===== src/rtl/wb_master_arbiter.sv =====
// Round-robin arbiter merging three cache-side Wishbone masters onto one inner bus.
// The grant is held for the owner's whole cyc. A stall watchdog and a grant-disable gate are included.
module wb_master_arbiter #(
  parameter int ADDR_W  = 24,
  parameter int DATA_W  = 16,
  parameter int SEL_W   = 2,
  parameter int TIMEOUT = 255
) (
  input  logic                i_clk,
  input  logic                i_rst,
  input  logic                i_disable,
  input  logic [2:0]          m_cyc,
  input  logic [2:0]          m_stb,
  input  logic [2:0]          m_we,
  input  logic [3*ADDR_W-1:0] m_adr,
  input  logic [3*DATA_W-1:0] m_dat_w,
  input  logic [3*SEL_W-1:0]  m_sel,
  input  logic [2:0]          m_burst4,
  input  logic [2:0]          m_burst8,
  output logic [DATA_W-1:0]   m_dat_r,
  output logic [2:0]          m_ack,
  output logic [2:0]          m_err,
  output logic                o_wb_cyc,
  output logic                o_wb_stb,
  output logic                o_wb_we,
  output logic [ADDR_W-1:0]   o_wb_adr,
  output logic [DATA_W-1:0]   o_wb_dat,
  output logic [SEL_W-1:0]    o_wb_sel,
  output logic                o_wb_4_burst,
  output logic                o_wb_8_burst,
  input  logic [DATA_W-1:0]   i_wb_dat,
  input  logic                i_wb_ack,
  input  logic                i_wb_err,
  output logic [1:0]          o_owner
);

  localparam int WD_W = (TIMEOUT > 0) ? $clog2(TIMEOUT + 1) : 1;
  localparam logic [WD_W-1:0] WD_MAX  = WD_W'(TIMEOUT);
  localparam logic [WD_W-1:0] WD_FIRE = WD_W'(TIMEOUT - 1);

  typedef enum logic [1:0] {IDLE, OWN, GAP} state_t;

  state_t            state_q, state_d;
  logic [1:0]        owner_q, owner_d;
  logic [1:0]        last_q, last_d;
  logic [WD_W-1:0]   wdog_q, wdog_d;

  logic              owned, timeout;
  logic              sel_cyc, sel_stb, sel_we, sel_b4, sel_b8;
  logic [ADDR_W-1:0] sel_adr;
  logic [DATA_W-1:0] sel_dat;
  logic [SEL_W-1:0]  sel_sel;
  logic              pick_vld;
  logic [1:0]        pick, cand;

  function automatic logic [1:0] rr_next(input logic [1:0] v);
    return (v >= 2'd2) ? 2'd0 : v + 2'd1;
  endfunction

  function automatic logic req_of(input logic [2:0] c, input logic [1:0] i);
    case (i)
      2'd0:    return c[0];
      2'd1:    return c[1];
      default: return c[2];
    endcase
  endfunction

  // Owner mux: owner_q is 3 outside OWN, so nothing matches and everything stays 0.
  always_comb begin
    sel_cyc = 1'b0;
    sel_stb = 1'b0;
    sel_we  = 1'b0;
    sel_b4  = 1'b0;
    sel_b8  = 1'b0;
    sel_adr = '0;
    sel_dat = '0;
    sel_sel = '0;
    for (int k = 0; k < 3; k++) begin
      if (owner_q == 2'(k)) begin
        sel_cyc = m_cyc[k];
        sel_stb = m_stb[k];
        sel_we  = m_we[k];
        sel_b4  = m_burst4[k];
        sel_b8  = m_burst8[k];
        sel_adr = m_adr[k*ADDR_W +: ADDR_W];
        sel_dat = m_dat_w[k*DATA_W +: DATA_W];
        sel_sel = m_sel[k*SEL_W +: SEL_W];
      end
    end
  end

  assign owned   = (state_q == OWN) && !i_rst;
  assign timeout = (TIMEOUT != 0) && owned && sel_stb && !i_wb_ack && !i_wb_err &&
                   (wdog_q == WD_FIRE);

  assign o_wb_cyc     = owned && sel_cyc && !timeout;
  assign o_wb_stb     = owned && sel_stb && !timeout;
  assign o_wb_we      = owned && sel_we;
  assign o_wb_4_burst = owned && sel_b4;
  assign o_wb_8_burst = owned && sel_b8;
  assign o_wb_adr     = owned ? sel_adr : '0;
  assign o_wb_dat     = owned ? sel_dat : '0;
  assign o_wb_sel     = owned ? sel_sel : '0;
  assign o_owner      = owned ? owner_q : 2'd3;
  assign m_dat_r      = i_wb_dat;

  always_comb begin
    m_ack = 3'b000;
    m_err = 3'b000;
    for (int k = 0; k < 3; k++) begin
      if (owned && owner_q == 2'(k)) begin
        m_ack[k] = i_wb_ack;
        m_err[k] = i_wb_err | timeout;
      end
    end
  end

  // Round-robin search starting just after the last granted master.
  always_comb begin
    pick_vld = 1'b0;
    pick     = 2'd0;
    cand     = rr_next(last_q);
    for (int j = 0; j < 3; j++) begin
      if (!pick_vld && req_of(m_cyc, cand)) begin
        pick_vld = 1'b1;
        pick     = cand;
      end
      cand = rr_next(cand);
    end
  end

  always_comb begin
    state_d = state_q;
    owner_d = owner_q;
    last_d  = last_q;
    wdog_d  = wdog_q;
    case (state_q)
      IDLE: begin
        wdog_d = '0;
        if (!i_disable && pick_vld) begin
          state_d = OWN;
          owner_d = pick;
          last_d  = pick;
        end
      end
      OWN: begin
        if (!sel_cyc || timeout) begin
          state_d = GAP;
          owner_d = 2'd3;
          wdog_d  = '0;
        end else if (i_wb_ack || i_wb_err) begin
          wdog_d = '0;
        end else if (sel_stb && wdog_q != WD_MAX) begin
          wdog_d = wdog_q + 1'b1;
        end
      end
      GAP: begin
        state_d = IDLE;
        owner_d = 2'd3;
        wdog_d  = '0;
      end
      default: begin
        state_d = IDLE;
        owner_d = 2'd3;
        wdog_d  = '0;
      end
    endcase
  end

  always_ff @(posedge i_clk or posedge i_rst) begin
    if (i_rst) begin
      state_q <= IDLE;
      owner_q <= 2'd3;
      last_q  <= 2'd2;
      wdog_q  <= '0;
    end else begin
      state_q <= state_d;
      owner_q <= owner_d;
      last_q  <= last_d;
      wdog_q  <= wdog_d;
    end
  end

endmodule


===== config.mk =====
export PLATFORM = ihp-sg13g2
export DESIGN_NAME = wb_master_arbiter
export DESIGN_NICKNAME = d
export VERILOG_FILES = /design/src/rtl/wb_master_arbiter.sv
export SDC_FILE = /design/constraint.sdc
export NUM_CORES = 1
export LEC_CHECK = 0
export ABC_AREA = 0
export ABC_CLOCK_PERIOD_IN_PS = 1700
export BUFFER_PORTS_ARGS = -buffer_cell sg13g2_buf_2
export CAP_MARGIN = 15
export CORE_MARGIN = 17
export CORE_UTILIZATION = 40
export CTS_CLUSTER_SIZE = 8
export DETAILED_ROUTE_END_ITERATION = 7
export GPL_TIMING_DRIVEN = 0
export PLACE_DENSITY_LB_ADDON = 0.3
export SETUP_SLACK_MARGIN = 0.1
export SLEW_MARGIN = 20
export SYNTH_ARGS = -nofsm -noshare
export SYNTH_HDL_FRONTEND = slang
export SYNTH_SLANG_ARGS = --single-unit

===== constraint.sdc =====
create_clock -name i_clk -period 1.7 [get_ports i_clk]
set_input_delay 0.17 -clock i_clk [delete_from_list [all_inputs] [get_ports i_clk]]
set_output_delay 0.17 -clock i_clk [all_outputs]
set_load 0.02 [all_outputs]

==> results of run 1 <==
how the worst max path moves through the flow:
stage | end | cells after the start
2_1_floorplan | m_err[0] | 5
3_3_place_gp | o_wb_dat[1] | 7
3_5_place_dp | o_wb_dat[1] | 11
4_1_cts | o_wb_dat[1] | 11
5_1_grt | o_wb_dat[1] | 11
6_report | o_wb_dat[1] | 11
logic make-up after synthesis:
group | synth area share
simple gates | 0.332
compound gates | 0.166
buf+inv | 0.0972
mux | 0.225
flops | 0.173
xor+xnor | 0.00734
Yosys cell counts:
master,instances,area [um2]
a21o_1,1,12.7
a21oi_1,10,90.7
a22oi_1,45,488
and2_1,2,18.1
and4_1,2,29.0
buf_1,41,298
buf_2,1,9.07
buf_4,2,29.0
dfrbpq_1,14,686
inv_1,9,49.0
mux2_1,49,889
nand2_1,8,58.1
nand2b_1,4,36.3
nand3_1,4,36.3
nand3b_1,1,12.7
nand4_1,3,32.7
nor2_1,57,414
nor2b_1,49,445
nor3_1,13,118
nor3_2,4,65.3
nor4_1,1,10.9
o21ai_1,7,63.5
or2_1,4,36.3
xnor2_1,2,29.0
registers in the layout (all words and copies together), names as in the netlist:
register and cells:
last_q 2, owner_q 2, state_q 2, wdog_q 8
area by class of cell:
cell class / instances / area [um2]
multi-input cells: 266 / 2890
repair buffers: 247 / 2280
fillers: 515 / 3040
inverters: 9 / 49.0
clock buffers: 3 / 43.5
flip-flops and latches: 14 / 686
plain buffers: 44 / 357
power groups by stage:
stage          logic (mW)  clock network, mW  registers, mW
3_5_place_dp         1.80                  0          0.565
4_1_cts              1.89              0.136          0.557
5_1_grt              2.14              0.146          0.565
2_1_floorplan        1.21                  0          0.557
3_3_place_gp         1.66                  0          0.561
6_report             1.97              0.131          0.557
per-layer routing:
layer	share of wire	wire length, um	track usage
Metal5	0	0	0
Metal4	0.046	719	0.00422
Metal3	0.43	6810	0.168
Metal2	0.52	8150	0.288
worst min-delay path: cells and delay by family:
kind / cells / cell delay, ps
buf+inv: 1 / 80
compound gates: 2 / 140
stage by stage:
step                      cells  hold WS [ps]   util  TNS [ps]
after global routing        583           261  0.674         0
after detailed placement    575           251  0.653     -2470
after floorplan             333           234      -         0
after CTS                   580           239  0.666         0
after global placement      549           250  0.633         0
final                       583           247  0.674         0
repair_timing:
action                                  4_1_cts  5_1_grt
gates resized for setup                      17       15
endpoints found under the hold margin         0        0
endpoints found under the setup margin       52       40
setup buffers                                 2        1
pin swaps                                     1        2
==> results.cfg, run 1 <==
[power_and_ir_drop]
clkPwrFrac = 0.049
p_seq_frac = 0.210
vdd_drop_max_uv = 6900
switchingPower_mw = 1.11
sw_frac_of_total = 0.416
pwr-share-comb = 0.741
cellPowerDensity_nw_per_um2 = 421
leakagePower_nw = 230
p_int_mw = 1.55
p_total_mw = 2.65

[clocking]
cts_tree = built
ctsLongestPathBuffers = 2
cts.sink_count = 14
clock_latency_ps = 170
root_buffer = buf_4
cts_buffers = 3
htreeDepth = 1
holdBufCountCts = 0
clk_pin_slew_ps = 50

[timing]
min_period_ps = 1530
worst_slack_ps = 165
slew_headroom = 0.871
tightestPinTransition_ps = 324
max_freq_mhz = 652
skew_ps = 0.244
rsz0062_at_grt = yes
final_hold_viol_count = 0
drv_fanout = 0
setup_violations = 0
final_max_slew_viol_count = 0
finalCritPeriodShare = 0.903

[global_routing]
grt_start_max_net_pins = 11
grt_pass1_vias = 3153
grt_pass1_wl_um = 22400
grt_antenna_before_repair = 0
grt_overflow = 0
grt.total_usage = 0.111

[floorplanning]
start_util = 0.423
dieArea_um2 = 17800
die_h_um = 133
taps = 0
ioPinCount = 233
std_cell_rows = 25
core_um2 = 9340
die_x_um = 133

[setup_path]
cp_num_buf_inv = 9
reg2reg_from = owner_q[0]$_DFFE_PP1P_
crit_type = reg2out
cp_slowest_cell = dfrbpq_1
rrSetupSlack_ps = 300
required_ps = 1530
cpMostUsedCell = buf_8
start_kind = register
reg2reg_to = wdog_q[1]$_DFFE_PP0P_
crit_path_max_fanout = 8
cp_data_arrival_time_ps = 1360
worstSetupStartpoint = owner_q[0]$_DFFE_PP1P_
crit_path_max_incr_delay_ps = 180
cp_cell_sequence = buf_4 -> buf_4 -> buf_8 -> buf_8 -> buf_2 -> buf_8 -> buf_2 -> buf_8 -> a22oi_1 -> nor2_1 -> buf_2
end_kind = primary output
rr_worst_depth = 8
critPathTopFamily = buffers and inverters

[worst_hold_path]
hold_start = i_disable
holdPathStages = 3
min_to = owner_q[0]$_DFFE_PP1P_
worstHoldPathType = in2reg

[layout]
areaGrowthSynthToFinish_pct = 59.2
layout_common_cells = 232 x buf_2, 57 x nor2_1, 50 x buf_1
postLayoutCellArea_um2 = 6300
antenna_cells = 0
drive_above_1_share = 0.425
layout_commonest_cell = buf_2
nets = 747

[synthesis]
syn_area_um2 = 3960
syn_nets = 495
yosysSeqAreaShare = 0.173
ys_types = 24
netlist_instances = 333
ys_ff_latch = 14
yosys_warnings = 1
syn_area_per_cell_um2 = 11.9

[place]
placedInstanceArea_um2 = 6110
dp_slack_ps = -264
port_buffers = 216
dp_hpwl_um = 13700
gp_congestion = 0.526

[drt]
drt_iter0_markers = 244
vias = 3223
viasPerCell = 5.53
drc = 0
wl_um = 15700
ant_nets = 0
wl_per_cell_um = 26.9
drt_first_pass_iters = 4

[status]
status = finished, final reports clean

[run]
drv_cap = 0
No activity file was read; power rests on OpenSTA's default activity.
==> inputs of run 2 (changes only) <==
--- a/config.mk
+++ b/config.mk
@@ -11,10 +11,11 @@
 export CAP_MARGIN = 15
 export CORE_MARGIN = 17
 export CORE_UTILIZATION = 40
+export CTS_CLUSTER_DIAMETER = 50
 export CTS_CLUSTER_SIZE = 8
 export DETAILED_ROUTE_END_ITERATION = 7
 export GPL_TIMING_DRIVEN = 0
-export PLACE_DENSITY_LB_ADDON = 0.3
+export PLACE_DENSITY = 0.82
 export SETUP_SLACK_MARGIN = 0.1
 export SLEW_MARGIN = 20
 export SYNTH_ARGS = -nofsm -noshare
==> results.cfg, run 2 (synthesis gave the netlist of run 1 again) <==
[status]
status = finished, final reports clean

[setup_path]
rr_worst_depth = 9
cp_data_arrival_time_ps = 1350
reg2reg_from = owner_q[0]$_DFFE_PP1P_
crit_path_max_fanout = 4
cp_slowest_cell = nor4_1
end_kind = primary output
crit_path_max_incr_delay_ps = 240
required_ps = 1530
start_kind = register
crit_type = reg2out
rrSetupSlack_ps = 240
cp_cell_sequence = nand4_1 -> nor4_1 -> nand3b_1 -> nand2_1 -> nor2_1 -> buf_2
reg2reg_to = wdog_q[2]$_DFFE_PP0P_

[timing]
drv_fanout = 0
final_max_slew_viol_count = 0
final_hold_viol_count = 0
finalCritPeriodShare = 0.894
tightestPinTransition_ps = 298
setup_violations = 0
max_freq_mhz = 658
fin_tns_setup_ps = 0
rsz0062_at_grt = no
whs_ps = 247
skew_ps = 6.25
slew_headroom = 0.881
min_period_ps = 1520

[global_routing]
grt_start_max_net_pins = 11
grt_pass1_wl_um = 22500
grt_overflow = 0
grt.total_usage = 0.111
grt_pass1_vias = 3179
grt_antenna_before_repair = 0

[floorplanning]
die_x_um = 133
die_h_um = 133
std_cell_rows = 25
dieArea_um2 = 17800
ioPinCount = 233
start_util = 0.423
core_um2 = 9340
taps = 0

[place]
port_buffers = 216
gp_congestion = 0.583
dp_hpwl_um = 13700

[clocking]
ctsLongestPathBuffers = 2
cts_tree = built
root_buffer = buf_4
cts.sink_count = 14
holdBufCountCts = 0
clk_pin_slew_ps = 50
htreeDepth = 1
cts_buffers = 3
clock_latency_ps = 180

[worst_hold_path]
hold_start = m_cyc[1]
holdPathStages = 3
min_to = last_q[0]$_DFFE_PP0P_
worstHoldPathType = in2reg

[layout]
multi_input_area_um2 = 2890
fillers = 505
regArea_um2 = 686
layout_common_cells = 232 x buf_2, 57 x nor2_1, 52 x buf_1
top_register = wdog_q
finish.utilization = 0.678
drive_above_1_share = 0.425
largest_register_ffs = 8
antenna_cells = 0
layout_commonest_cell = buf_2
nets = 750
areaGrowthSynthToFinish_pct = 60.2

[power_and_ir_drop]
vdd_drop_max_uv = 4440
cellPowerDensity_nw_per_um2 = 422
leakagePower_nw = 232

[drt]
viasPerCell = 5.62
ant_nets = 0
drt_first_pass_iters = 4
drc = 0
wl_um = 15900
drt_iter0_markers = 199
wl_per_cell_um = 27.1
vias = 3293

[run]
drv_cap = 0
[run 2: changes by cell type in the layout (fill, tap and decap cells not counted), sizes merged]
| cell | delta |
|---|---|
| buf | +3 |
[run 2: stage by stage]
stage,area [um2],total power [mW],setup WS [ps],cells
after floorplan,3960,1.77,370,333
after global placement,5920,2.22,188,549
after detailed placement,6110,2.37,-240,576
after CTS,6250,2.59,96.9,582
after global routing,6340,2.85,72.1,586
final,6340,2.67,181,586
[run 2: layout make-up]
type                    count  share of cell area
repair buffers            250               0.365
flip-flops and latches     14               0.108
inverters                   9             0.00773
clock buffers               3             0.00687
plain buffers              44              0.0564
multi-input cells         266               0.455
[run 2: worst max-delay path by stage]
stage | to | from | depth (start not counted) | slack, ps
4_1_cts | o_wb_dat[2] | owner_q[0]$_DFFE_PP1P_ | 11 | 100
2_1_floorplan | m_err[0] | owner_q[0]$_DFFE_PP1P_ | 5 | 370
3_5_place_dp | o_wb_dat[2] | owner_q[0]$_DFFE_PP1P_ | 11 | -240
5_1_grt | o_wb_cyc | wdog_q[4]$_DFFE_PP0P_ | 6 | 70
6_report | o_wb_cyc | wdog_q[5]$_DFFE_PP0P_ | 6 | 180
3_3_place_gp | o_wb_dat[3] | owner_q[0]$_DFFE_PP1P_ | 7 | 190
[run 2: what timing repair did]
action                                  4_1_cts  5_1_grt
resized for setup                            19       17
endpoints found under the setup margin       50       39
pin swaps                                     1        2
setup buffers                                 3        3
[run 2: per-layer routing]
metal / wire, um / global-route usage
Metal5: 0 / 0
Metal4: 618 / 0
Metal3: 7260 / 0.176
Metal2: 8020 / 0.281
[run 2: critical path, delay by kind of cell, from the launching register on]
family / cells / cell delay, ps
buffers and inverters: 1 / 100
flip-flops: 1 / 220
AND/OR/NAND/NOR: 5 / 860
[run 2: where the power goes]
part	total, mW	internal [mW]	switching (mW)
clock network	0.129	0.0651	0.0639
registers	0.560	0.533	0.0268
logic	1.98	0.949	1.03
